[src/rtl/fetch_request_unit.sv]
// Purpose: PC generator and i-cache request issuer feeding the instruction queue.
// Latency: requests come straight from registered pc; responses pass through to the queue with 0 latency.
// Backpressure: req_valid is held until req_ready; queue space is tracked with credits returned by q_deq.
module fetch_request_unit #(
    parameter logic [31:0] RESET_PC        = 32'h0000_0000,
    parameter int          QUEUE_DEPTH     = 8,
    parameter int          MAX_OUTSTANDING = 4
) (
    input  logic        clk,
    input  logic        rst_n,
    input  logic        redirect_valid,
    input  logic [31:0] redirect_pc,
    output logic        req_valid,
    input  logic        req_ready,
    output logic [31:0] req_pc,
    input  logic        rsp_valid,
    input  logic [31:0] rsp_data,
    input  logic [31:0] rsp_pc,
    output logic        out_valid,
    output logic [31:0] out_data,
    output logic [31:0] out_pc,
    input  logic        q_deq,
    output logic        q_flush,
    output logic        proto_err
);

    localparam int OW = $clog2(MAX_OUTSTANDING + 1);
    localparam int CW = $clog2(QUEUE_DEPTH + 1);
    localparam logic [OW-1:0] OUT_MAX  = OW'(MAX_OUTSTANDING);
    localparam logic [CW-1:0] CRED_MAX = CW'(QUEUE_DEPTH);

    typedef enum logic [1:0] {
        IDLE  = 2'd0,
        RUN   = 2'd1,
        DRAIN = 2'd2
    } state_t;

    state_t        state_q, state_d;
    logic [31:0]   pc_q, pc_d;
    logic [OW-1:0] outst_q, outst_d;
    logic [CW-1:0] cred_q, cred_d;
    logic          perr_q, perr_d;

    logic active;    // redirect is honoured only outside IDLE
    logic redir;
    logic rsp_ok;    // response that matches an in-flight request
    logic hs;        // request handshake

    // State register; synchronous active-low reset.
    always_ff @(posedge clk) begin
        if (!rst_n) begin
            state_q <= IDLE;
            pc_q    <= RESET_PC;
            outst_q <= '0;
            cred_q  <= CRED_MAX;
            perr_q  <= 1'b0;
        end else begin
            state_q <= state_d;
            pc_q    <= pc_d;
            outst_q <= outst_d;
            cred_q  <= cred_d;
            perr_q  <= perr_d;
        end
    end

    // Next-state and output logic: request issue, response forwarding, credit and redirect handling.
    always_comb begin
        active    = (state_q != IDLE);
        redir     = redirect_valid && active;
        rsp_ok    = rsp_valid && (outst_q != '0);
        req_valid = (state_q == RUN) && (cred_q != '0) && (outst_q != OUT_MAX) && !redirect_valid;
        hs        = req_valid && req_ready;
        out_valid = rsp_ok && (state_q == RUN) && !redirect_valid;
        q_flush   = redir;

        // A response with nothing in flight is dropped and latched as a protocol error.
        perr_d = perr_q || (rsp_valid && (outst_q == '0));

        outst_d = outst_q;
        if (hs && !rsp_ok) begin
            outst_d = outst_q + OW'(1);
        end else if (!hs && rsp_ok) begin
            outst_d = outst_q - OW'(1);
        end

        pc_d    = pc_q;
        cred_d  = cred_q;
        state_d = state_q;

        if (!active) begin
            // One bubble after reset before fetching starts.
            state_d = RUN;
        end else if (redir) begin
            // Queue is flushed this cycle, so all credits come back and any q_deq is moot.
            pc_d    = redirect_pc;
            cred_d  = CRED_MAX;
            state_d = (outst_d != '0) ? DRAIN : RUN;
        end else begin
            if (hs) begin
                pc_d = pc_q + 32'd4;
            end
            if (q_deq && !hs && (cred_q != CRED_MAX)) begin
                cred_d = cred_q + CW'(1);
            end else if (hs && !q_deq) begin
                cred_d = cred_q - CW'(1);
            end
            if ((state_q == DRAIN) && (outst_d == '0)) begin
                state_d = RUN;
            end
        end
    end

    assign req_pc    = pc_q;
    assign out_data  = rsp_data;
    assign out_pc    = rsp_pc;
    assign proto_err = perr_q;

endmodule
[config.mk]
export PLATFORM = ihp-sg13g2
export DESIGN_NAME = fetch_request_unit
export DESIGN_NICKNAME = d
export VERILOG_FILES = /design/src/rtl/fetch_request_unit.sv
export SDC_FILE = /design/constraint.sdc
export NUM_CORES = 1
export LEC_CHECK = 0
export ABC_AREA = 0
export BUFFER_PORTS_ARGS = -buffer_cell sg13g2_buf_2
export CAP_MARGIN = 20
export CORE_MARGIN = 35
export CORE_UTILIZATION = 41
export CTS_CLUSTER_SIZE = 4
export DETAILED_ROUTE_END_ITERATION = 12
export PLACE_DENSITY = 0.78
export SYNTH_ARGS = -nofsm -noshare
export SYNTH_HDL_FRONTEND = slang
export SYNTH_SLANG_ARGS = --single-unit
[constraint.sdc]
create_clock -name clk -period 1.3 [get_ports clk]
set_input_delay 0 -clock clk [delete_from_list [all_inputs] [get_ports clk]]
set_output_delay 0 -clock clk [all_outputs]
set_load 0.01 [all_outputs]
==> results.sh, run 1 <==
export IMPL_status="complete, but fails checks"
export IMPL_violations="setup timing"
export IMPL_p_leak_uw=0.380
export IMPL_via_count=3115
export IMPL_die_area_sq_mm=0.0335
export IMPL_start_util_pct=42.4
export IMPL_grt_overflow=0
export IMPL_fp_dieH_microns=183
export IMPL_dr_pass1_iters=4
export IMPL_dpl_cell_count=489
export IMPL_pre_cts_ws_ns=-0.0547
export IMPL_final_nets=641
export IMPL_hpwlAfterDp_microns=11100
export IMPL_cts_sinks=42
export IMPL_die_w_microns=183
export IMPL_finalMaxSlewViolations=0
export IMPL_routed_wl_metal4_microns=555
export IMPL_coreArea_sq_mm=0.0124
export IMPL_grt_pass1_wl_microns=20200
export IMPL_cts_clk_slew_worst_paths_ns=0.04
export IMPL_wl_microns=14000
export IMPL_seqCellArea_sq_mm=0.00208
export IMPL_drv_fanout=0
export IMPL_cp_end_kind="flop"
export IMPL_metal3_wirelength_microns=5780
export IMPL_hold_violations=0
export IMPL_synth_top_area_share_pct=39.3
export IMPL_multi_input_area_sq_mm=0.00256
export IMPL_fin_cells=544
export IMPL_place_congestion=0.535
export IMPL_syn2layout_area_growth_pct=33.0
export IMPL_seqPwrFrac_pct=61.2
export IMPL_clk_latency_ns=0.23
export IMPL_cts_buffers=9
export IMPL_num_rows=29
export IMPL_powerDensity_mw_per_mm2=444
export IMPL_root_buffer="buf_4"
export IMPL_synth_seq_cells=42
export IMPL_antenna_found_initial=0
export IMPL_grt_usage_pct=5.25
export IMPL_switchingPower_uw=682
export IMPL_intPower_uw=2410
export IMPL_cp_arrival_ns=1.41
export IMPL_cts_tree="built"
export IMPL_grt_pass1_vias=3077
export IMPL_rsz0062_at_grt="true"
export IMPL_timing_rr_end="req_pc[16]"
export IMPL_grt_start_max_net_pins=9
export IMPL_synth_cells=394
export IMPL_min_period_over_period_pct=101
export IMPL_io_buffers=73
export IMPL_via_per_inst=5.73
export IMPL_hold_class="primary input to primary output"
export IMPL_whs_endpoint="out_data[22]"
export IMPL_hp_start="rsp_data[22]"
export IMPL_fin_crit_ns=1.31
export IMPL_fin_skew_ns=0.00760
export IMPL_syn_area_sq_mm=0.00524
export IMPL_r2r_start="req_pc[6]"
export IMPL_worstPathMaxFanout=6
export IMPL_drt_iter0_markers=166
export IMPL_synth_area_top_cells="dfrbpq_1 (39%), buf_1 (11%), a21oi_1 (6.6%)"
export IMPL_maxCapViolCount=0
export IMPL_power_clock_fraction_pct=19.3
export IMPL_num_io_pins=202
export IMPL_setup_ws_ns=-0.00769
export IMPL_tightest_slew_ns=0.239
export IMPL_slew_headroom_pct=90.5
export IMPL_n_antenna_cell=0
export IMPL_seq_area_frac_synth_pct=39.3
export IMPL_cp_required_ns=1.40
export IMPL_fillerInstances=685
export IMPL_cts_htree_levels=3
export IMPL_switching_share_pct=22.1
export IMPL_hold_path_depth=0
export IMPL_fmax_ghz=0.765
export IMPL_yosys_warnings=1
export IMPL_clk_path_buf_depth=2
export IMPL_drc=0
export IMPL_start_kind="flop"
export IMPL_ir_drop_uv=5170
export IMPL_drive_gt1_share_pct=24.3
export IMPL_drt_metal2_wl_microns=7630
export IMPL_critPathKind="flop to flop"
export IMPL_synth_cell_type_count=28
export IMPL_yosysTopAreaCell="dfrbpq_1"
export IMPL_setup_viol=1
export IMPL_wl_per_cell_microns=25.7
export IMPL_num_tap_cells=0
export IMPL_hold_ws_ns=0.00000780
export IMPL_syn_area_per_cell_sq_um=13.3
export IMPL_drtAntennaViolNets=0
export IMPL_p_comb_share_pct=19.6
export IMPL_rrSetupSlack_ns=-0.008
export IMPL_rr_worst_depth=7
[sequential cells by signal, summed over array words and instances, names as in the netlist]
| signal | flops |
|---|---|
| cred_q | 4 |
| outst_q | 3 |
| state_q | 2 |
| req_pc | 32 |
| proto_err | 1 |
[per-layer routing]
metal | GRT usage (%) | vias up | part of all wire (%)
Metal1 | - | 1587 | -
Metal2 | 13.2 | 1398 | 55
Metal3 | 8.11 | 130 | 41
Metal4 | 0.208 | 0 | 4.0
Metal5 | 0 | - | 0
[worst max-delay path, cell delays in order, from the launching register on]
cell and delay, ns:
dfrbpq_1 0.19, nand4_1 0.18, buf_1 0.11, nor2_1 0.08
and4_2 0.22, nand4_1 0.16, xor2_1 0.14, a21oi_1 0.10
[power groups by stage]
| stage | Clock [uW] | Combinational, uW | Sequential, uW |
|---|---|---|---|
| after floorplan | 0 | 312 | 1940 |
| after global placement | 0 | 516 | 1910 |
| after detailed placement | 0 | 530 | 1910 |
| after CTS | 611 | 585 | 1890 |
| after global routing | 663 | 662 | 1890 |
| final | 595 | 605 | 1890 |
[cells in the mapped netlist]
master / count
buf_2: 4
nor4_2: 1
mux2_1: 4
inv_1: 11
buf_1: 81
a22oi_1: 5
nand3_1: 17
nor2_1: 29
buf_8: 1
a21o_1: 2
o21ai_1: 38
or4_1: 1
xor2_1: 8
and3_1: 4
a221oi_1: 8
nand2_1: 28
a21oi_1: 38
and3_2: 1
tiehi: 1
and4_1: 3
dfrbpq_1: 42
xnor2_1: 9
nand2b_1: 4
and2_1: 11
nand4_1: 9
nor3_1: 21
nor4_1: 6
nor2b_1: 7
[cell type report]
class | instances | share of cell area [%]
Multi-Input combinational cell | 254 | 36.8
Sequential cell | 42 | 29.9
Timing Repair Buffer | 179 | 25.7
Tie cell | 42 | 4.37
Clock buffer | 10 | 1.98
Inverter | 11 | 0.859
Clock inverter | 6 | 0.469
[per-stage QoR]
| stage | setup TNS [ns] | utilization [%] | total power [uW] | area, sq um |
|---|---|---|---|---|
| 2_1_floorplan | -0.0341 | - | 2250 | 5560 |
| 3_3_place_gp | -0.0258 | 49.7 | 2420 | 6150 |
| 3_5_place_dp | -0.201 | 49.7 | 2440 | 6150 |
| 4_1_cts | 0 | 54.8 | 3090 | 6770 |
| 5_1_grt | -0.445 | 56.4 | 3220 | 6970 |
| 6_report | -0.00769 | 56.4 | 3090 | 6970 |
[layout by cell type, fill, tap and decap left out, drive strengths merged]
cell type    instances
a21o                 2
a21oi               38
a221oi               8
a22oi                5
and2                11
and3                 5
and4                 3
buf                162
dfrbpq              42
dlygate4sd3         27
inv                 17
mux2                 4
nand2               28
nand2b               4
nand3               17
nand4                9
nor2                29
nor2b                7
nor3                21
nor4                 7
o21ai               38
or4                  1
tiehi               42
xnor2                9
xor2                 8
[timing repair]
action,CTS,global route
pin swaps,1,30
hold buffers,26,1
setup buffers,1,12
endpoints found under the hold margin,25,1
setup endpoints to repair,11,26
cloned,0,0
gates resized for setup,3,20
[how the worst max path moves through the flow]
stage / start / slack, ns / to / cells after the start
global placement: req_pc[16] / -0.02 / req_pc[31] / 6
finish: req_pc[6] / -0.008 / req_pc[16] / 7
floorplan: req_pc[8] / -0.03 / req_pc[23] / 7
detailed placement: cred_q[1] / -0.05 / req_pc[16] / 7
global route: req_pc[6] / -0.09 / req_pc[16] / 7
CTS: req_pc[7] / 0.005 / req_pc[31] / 7
[kinds of logic (layout without fill, tap and decap cells)]
group | Yosys count | in the layout | synth area share (%)
XOR/XNOR | 17 | 17 | 4.71
AND/OR/NAND/NOR | 142 | 142 | 24.1
flip-flops | 42 | 42 | 39.3
multiplexers | 4 | 4 | 1.38
buffers and inverters | 97 | 206 | 13.5
AO/OA/AOI/OAI | 91 | 91 | 16.9
other | 1 | 42 | 0.138
No activity file was read; power rests on OpenSTA's default activity.
==> run 2, diff against run 1 <==
--- a/config.mk
+++ b/config.mk
@@ -5,14 +5,15 @@
 export SDC_FILE = /design/constraint.sdc
 export NUM_CORES = 1
 export LEC_CHECK = 0
-export ABC_AREA = 0
+export ABC_AREA = 1
 export BUFFER_PORTS_ARGS = -buffer_cell sg13g2_buf_2
 export CAP_MARGIN = 20
 export CORE_MARGIN = 35
 export CORE_UTILIZATION = 41
 export CTS_CLUSTER_SIZE = 4
 export DETAILED_ROUTE_END_ITERATION = 12
-export PLACE_DENSITY = 0.78
+export PLACE_DENSITY = 0.79
 export SYNTH_ARGS = -nofsm -noshare
 export SYNTH_HDL_FRONTEND = slang
 export SYNTH_SLANG_ARGS = --single-unit
+export TNS_END_PERCENT = 30
==> results.sh, run 2 <==
export IMPL_status="complete, but fails checks"
export IMPL_violations="setup timing"
export IMPL_cts_buffers=9
export IMPL_hold_violations=0
export IMPL_grt_start_max_net_pins=9
export IMPL_largest_reg_flops=32
export IMPL_start_util_pct=43.0
export IMPL_whs_endpoint="out_data[30]"
export IMPL_synth_seq_cells=42
export IMPL_fmax_ghz=0.498
export IMPL_pre_cts_ws_ns=-0.638
export IMPL_seq_area_frac_synth_pct=41.2
export IMPL_maxCapViolCount=0
export IMPL_drv_fanout=0
export IMPL_min_period_over_period_pct=154
export IMPL_synth_comb_area_leader="simple AND/OR/NAND/NOR gates"
export IMPL_yosys_area_share_simple_pct=19.9
export IMPL_syn_area_per_cell_sq_um=12.9
export IMPL_coreArea_sq_mm=0.0116
export IMPL_fin_util_pct=59.5
export IMPL_grt_pass1_vias=3212
export IMPL_grt_pass1_wl_microns=21100
export IMPL_worstPathMaxFanout=3
export IMPL_synth_top_area_share_pct=41.2
export IMPL_highest_layer="Metal4"
export IMPL_synth_xor_area_share_pct=2.32
export IMPL_hold_path_depth=0
export IMPL_yosys_warnings=1
export IMPL_hp_start="rsp_data[30]"
export IMPL_synth_compound_area_share_pct=19.9
export IMPL_die_w_microns=180
export IMPL_final_nets=671
export IMPL_stdcell_area_sq_mm=0.00692
export IMPL_start_kind="flop"
export IMPL_slew_headroom_pct=92.4
export IMPL_syn2layout_area_growth_pct=38.4
export IMPL_drt_iter0_markers=177
export IMPL_clk_latency_ns=0.23
export IMPL_synth_most_common_cell="buf_1"
export IMPL_ir_drop_uv=9360
export IMPL_power_uw=4410
export IMPL_synth_common_cells="buf_1 (78), a21oi_1 (47), dfrbpq_1 (42)"
export IMPL_syn_area_sq_mm=0.00500
export IMPL_wl_microns=13900
export IMPL_fp_dieH_microns=180
export IMPL_synth_area_top_cells="dfrbpq_1 (41%), buf_1 (11%), a21oi_1 (8.5%)"
export IMPL_powerDensity_mw_per_mm2=638
export IMPL_num_rows=28
export IMPL_synth_cell_type_count=26
export IMPL_wl_per_cell_microns=24.2
export IMPL_cts_sinks=42
export IMPL_yosysTopAreaCell="dfrbpq_1"
export IMPL_timing_rr_end="req_pc[28]"
export IMPL_grt_overflow=0
export IMPL_setup_viol=27
export IMPL_rrSetupSlack_ns=-0.71
export IMPL_clk_path_buf_depth=2
export IMPL_r2r_start="req_pc[3]"
export IMPL_place_congestion=0.521
export IMPL_rr_worst_depth=16
export IMPL_fin_skew_ns=0.00514
export IMPL_dr_pass1_iters=4
export IMPL_fin_crit_ns=2.01
export IMPL_drc=0
export IMPL_grt_usage_pct=5.62
export IMPL_p_leak_uw=0.329
export IMPL_cp_required_ns=1.41
export IMPL_die_area_sq_mm=0.0326
export IMPL_mostFrequentLayoutCells="buf_2 (89), buf_1 (89), a21oi_1 (43)"
export IMPL_hold_class="primary input to primary output"
export IMPL_rsz0062_at_grt="true"
export IMPL_muxShareOfSynthArea_pct=0.363
export IMPL_num_tap_cells=0
export IMPL_cts_htree_levels=3
export IMPL_cp_arrival_ns=2.11
export IMPL_cp_end_kind="flop"
export IMPL_post_dp_cell_area_sq_mm=0.00611
export IMPL_antenna_found_initial=0
export IMPL_drtAntennaViolNets=0
export IMPL_cts_clk_slew_worst_paths_ns=0.04
export IMPL_drive_gt1_share_pct=23.9
export IMPL_io_buffers=73
export IMPL_finalMaxSlewViolations=0
export IMPL_num_io_pins=202
export IMPL_hpwlAfterDp_microns=11000
export IMPL_via_count=3076
export IMPL_synth_cells=388
export IMPL_drt_metal2_wl_microns=7080
export IMPL_cts_tree="built"
export IMPL_via_per_inst=5.37
export IMPL_routed_wl_metal4_microns=950
export IMPL_setup_ws_ns=-0.708
export IMPL_critPathKind="flop to flop"
export IMPL_tightest_slew_ns=0.191
export IMPL_metal3_wirelength_microns=5850
export IMPL_root_buffer="buf_4"
export IMPL_n_antenna_cell=0
export IMPL_synth_top_flop_cell="dfrbpq_1"
-- run 2: changes by cell type after synthesis, sizes merged, moves of 5 or more --
cell,delta
xor2,-8
a21oi,+10
inv,+31
nor3,-10
nand2b,+9
buf,-7
o21ai,-11
and3,-5
a22oi,+7
and2,-9
nor4,-6
-- run 2: where the power goes --
part           total, uW  internal [uW]  switching, uW
logic               1610            720            894
clock network        589            269            320
registers           2210           2100            110
-- run 2: worst max-delay path by stage --
stage | depth (start not counted) | start | to | slack, ns
detailed placement | 16 | req_pc[5] | req_pc[31] | -0.64
global placement | 15 | req_pc[5] | req_pc[31] | -0.52
global route | 16 | req_pc[2] | req_pc[28] | -0.83
floorplan | 15 | req_pc[3] | req_pc[31] | -0.73
CTS | 15 | req_pc[3] | req_pc[31] | -0.63
finish | 16 | req_pc[3] | req_pc[28] | -0.71
-- run 2: repair_timing --
item | CTS | global route
gates resized for setup | 20 | 18
endpoints found under the hold margin | 23 | 2
hold buffers | 23 | 2
cloned | 0 | 0
setup endpoints to repair | 36 | 37
setup buffers | 22 | 7
pin swaps | 2 | 9
-- run 2: worst max-delay path, stage by stage, from the launching register on --
cell      delay [ns]
dfrbpq_2        0.19
nand2_2         0.06
nor3_2          0.11
nand4_1         0.16
nor3_2          0.13
nand4_1         0.17
nor3_2          0.12
nand4_1         0.19
nor3_2          0.12
nand4_1         0.12
buf_4           0.11
buf_1           0.07
nor2_2          0.07
inv_1           0.07
nand2b_1        0.05
nand3_1         0.09
a21oi_1         0.07
-- run 2: layout make-up --
type,count,area (sq um)
Sequential cell,42,2060
Clock buffer,9,131
Clock inverter,6,32.7
Fill cell,658,4720
Timing Repair Buffer,208,1950
Multi-Input combinational cell,224,2190
Tie cell,42,305
Inverter,42,240
-- run 2: logic make-up after synthesis --
kind of cell,after synthesis
multiplexers,1
buffers and inverters,121
flip-flops,42
AND/OR/NAND/NOR,115
AO/OA/AOI/OAI,100
XOR/XNOR,8
other,1
-- run 2: layer usage --
layer | GRT usage [%] | vias up
Metal4 | 0.817 | 0
Metal3 | 8.57 | 145
Metal5 | 0 | -
Metal2 | 13.7 | 1343
Metal1 | - | 1588
-- run 2: stage by stage --
step	TNS [ns]	std cells	hold slack, ns
floorplan	-9.34	429	0.0669
global placement	-6.54	519	0.0000401
detailed placement	-9.19	519	0.0000401
CTS	-10.07	579	0.0000401
global route	-12.72	573	0.0000642
finish	-9.12	573	0.00000827
==> run 3, diff against run 2 <==
--- a/config.mk
+++ b/config.mk
@@ -10,6 +10,7 @@
 export CAP_MARGIN = 20
 export CORE_MARGIN = 35
 export CORE_UTILIZATION = 41
+export CTS_BUF_LIST = sg13g2_buf_16
 export CTS_CLUSTER_SIZE = 4
 export DETAILED_ROUTE_END_ITERATION = 12
 export PLACE_DENSITY = 0.79
==> results.sh, run 3 (same netlist as run 2, synthesis figures left out) <==
export IMPL_grt_start_max_net_pins=9
export IMPL_grt_usage_pct=5.57
export IMPL_hold_violations=0
export IMPL_root_buffer="buf_16"
export IMPL_setup_viol=26
export IMPL_violations="setup timing"
export IMPL_place_congestion=0.521
export IMPL_fillerInstances=627
export IMPL_setup_ws_ns=-0.662
export IMPL_p_comb_share_pct=29.9
export IMPL_fin_util_pct=59.6
export IMPL_rsz0062_at_grt="true"
export IMPL_drtAntennaViolNets=0
export IMPL_clk_latency_ns=0.16
export IMPL_drive_gt1_share_pct=24.6
export IMPL_fp_dieH_microns=180
export IMPL_antenna_found_initial=0
export IMPL_tightest_slew_ns=0.191
export IMPL_die_area_sq_mm=0.0326
export IMPL_via_count=3009
export IMPL_powerDensity_mw_per_mm2=758
export IMPL_drt_iter0_markers=170
export IMPL_fmax_ghz=0.510
export IMPL_hold_ws_ns=0.00000827
export IMPL_wl_per_cell_microns=24.8
export IMPL_syn2layout_area_growth_pct=38.6
export IMPL_status="complete, but fails checks"
export IMPL_cts_sinks=42
export IMPL_post_dp_cell_area_sq_mm=0.00611
export IMPL_cts_tree="built"
export IMPL_hold_class="primary input to primary output"
export IMPL_clk_path_buf_depth=2
export IMPL_start_util_pct=43.0
export IMPL_grt_pass1_vias=3139
export IMPL_finalMaxSlewViolations=0
export IMPL_cp_required_ns=1.34
export IMPL_hpwlAfterDp_microns=11000
export IMPL_num_rows=28
export IMPL_cts_buffers=9
export IMPL_min_period_over_period_pct=151
export IMPL_switching_share_pct=27.5
export IMPL_grt_overflow=0
export IMPL_ir_drop_uv=11300
export IMPL_n_antenna_cell=0
export IMPL_grt_pass1_wl_microns=20600
export IMPL_p_leak_uw=0.337
export IMPL_drc=0
export IMPL_num_io_pins=202
export IMPL_wl_microns=13900
export IMPL_drv_fanout=0
export IMPL_num_tap_cells=0
export IMPL_dr_pass1_iters=5
export IMPL_slew_headroom_pct=92.4
export IMPL_cp_arrival_ns=2.00
export IMPL_stdcell_area_sq_mm=0.00693
export IMPL_critPathKind="flop to flop"
export IMPL_fin_skew_ns=0.00346
export IMPL_worstPathMaxFanout=3
export IMPL_final_nets=658
export IMPL_intPower_uw=3810
export IMPL_cp_end_kind="flop"
export IMPL_maxCapViolCount=0
export IMPL_coreArea_sq_mm=0.0116
export IMPL_io_buffers=73
export IMPL_mostFrequentLayoutCell="buf_1"
export IMPL_via_per_inst=5.37
export IMPL_seqPwrFrac_pct=42.3
export IMPL_power_clock_fraction_pct=27.7
export IMPL_switchingPower_uw=1440
export IMPL_cts_htree_levels=3
export IMPL_fin_crit_ns=1.96
export IMPL_start_kind="flop"
export IMPL_cts_clk_slew_worst_paths_ns=0.02
export IMPL_die_w_microns=180
export IMPL_mostFrequentLayoutCells="buf_1 (100), buf_2 (86), a21oi_1 (42), tiehi (42), inv_1 (41)"
export IMPL_largest_reg_flops=32
run 3: changes by cell type in the layout (fill, tap and decap cells not counted), sizes merged:
cell | previous run | this run
buf | 192 | 202
dlygate4sd3 | 25 | 2
run 3: repair_timing:
action,4_1_cts,5_1_grt
setup buffers,23,13
hold buffers,2,0
pin swaps,3,5
hold endpoints to repair,2,0
setup endpoints to repair,35,37
gates cloned,0,0
gates resized for setup,21,21
run 3: power by group through the flow:
stage | logic (uW) | registers [uW] | clock network, uW
floorplan | 804 | 2280 | 0
global placement | 1430 | 2220 | 0
detailed placement | 1490 | 2230 | 0
CTS | 1550 | 2220 | 1480
global route | 1750 | 2240 | 1530
finish | 1570 | 2220 | 1460
run 3: worst max-delay path, cell delays in order, from the launching register on:
cell,delay (ns)
dfrbpq_2,0.18
nand2_2,0.06
nor3_2,0.08
nand4_1,0.14
nor3_2,0.13
nand4_1,0.17
nor3_2,0.12
nand4_1,0.20
nor3_2,0.12
nand4_1,0.12
buf_4,0.12
nor3_2,0.11
nand3_1,0.10
nand3_1,0.06
nand2_1,0.07
a21oi_2,0.06
run 3: path summary, 6_finish.rpt:
path / end / startpoint / slack, ns / cells after the start
worst min-delay path: out_data[30] / rsp_data[30] / 0.000008 / 0
worst min register to register: proto_err / proto_err / 0.30 / 2
worst max register to register: req_pc[31] / req_pc[3] / -0.66 / 15
worst max-delay path: req_pc[31] / req_pc[3] / -0.66 / 15
run 3: layer usage:
layer | routed length, microns | vias up | GRT usage [%]
Metal1 | - | 1560 | -
Metal5 | 0 | - | 0
Metal3 | 5940 | 120 | 8.76
Metal4 | 877 | 0 | 0.896
Metal2 | 7060 | 1329 | 13.2
run 3: cell type report:
cell class | instances | area, sq um | share of cell area [%]
Clock inverter | 6 | 32.7 | 0.471
Sequential cell | 42 | 2060 | 29.8
Inverter | 42 | 245 | 3.53
Clock buffer | 9 | 408 | 5.89
Multi-Input combinational cell | 224 | 2200 | 31.7
Tie cell | 42 | 305 | 4.40
Timing Repair Buffer | 195 | 1680 | 24.2
run 3: through the flow:
stage               total power [uW]  setup slack, ns  TNS, ns  cells
global route                    5520           -0.871   -15.01    560
CTS                             5250           -0.628   -10.13    559
global placement                3650           -0.519    -6.54    519
finish                          5250           -0.662   -10.54    560
floorplan                       3080           -0.734    -9.34    429
detailed placement              3720           -0.638    -9.19    519
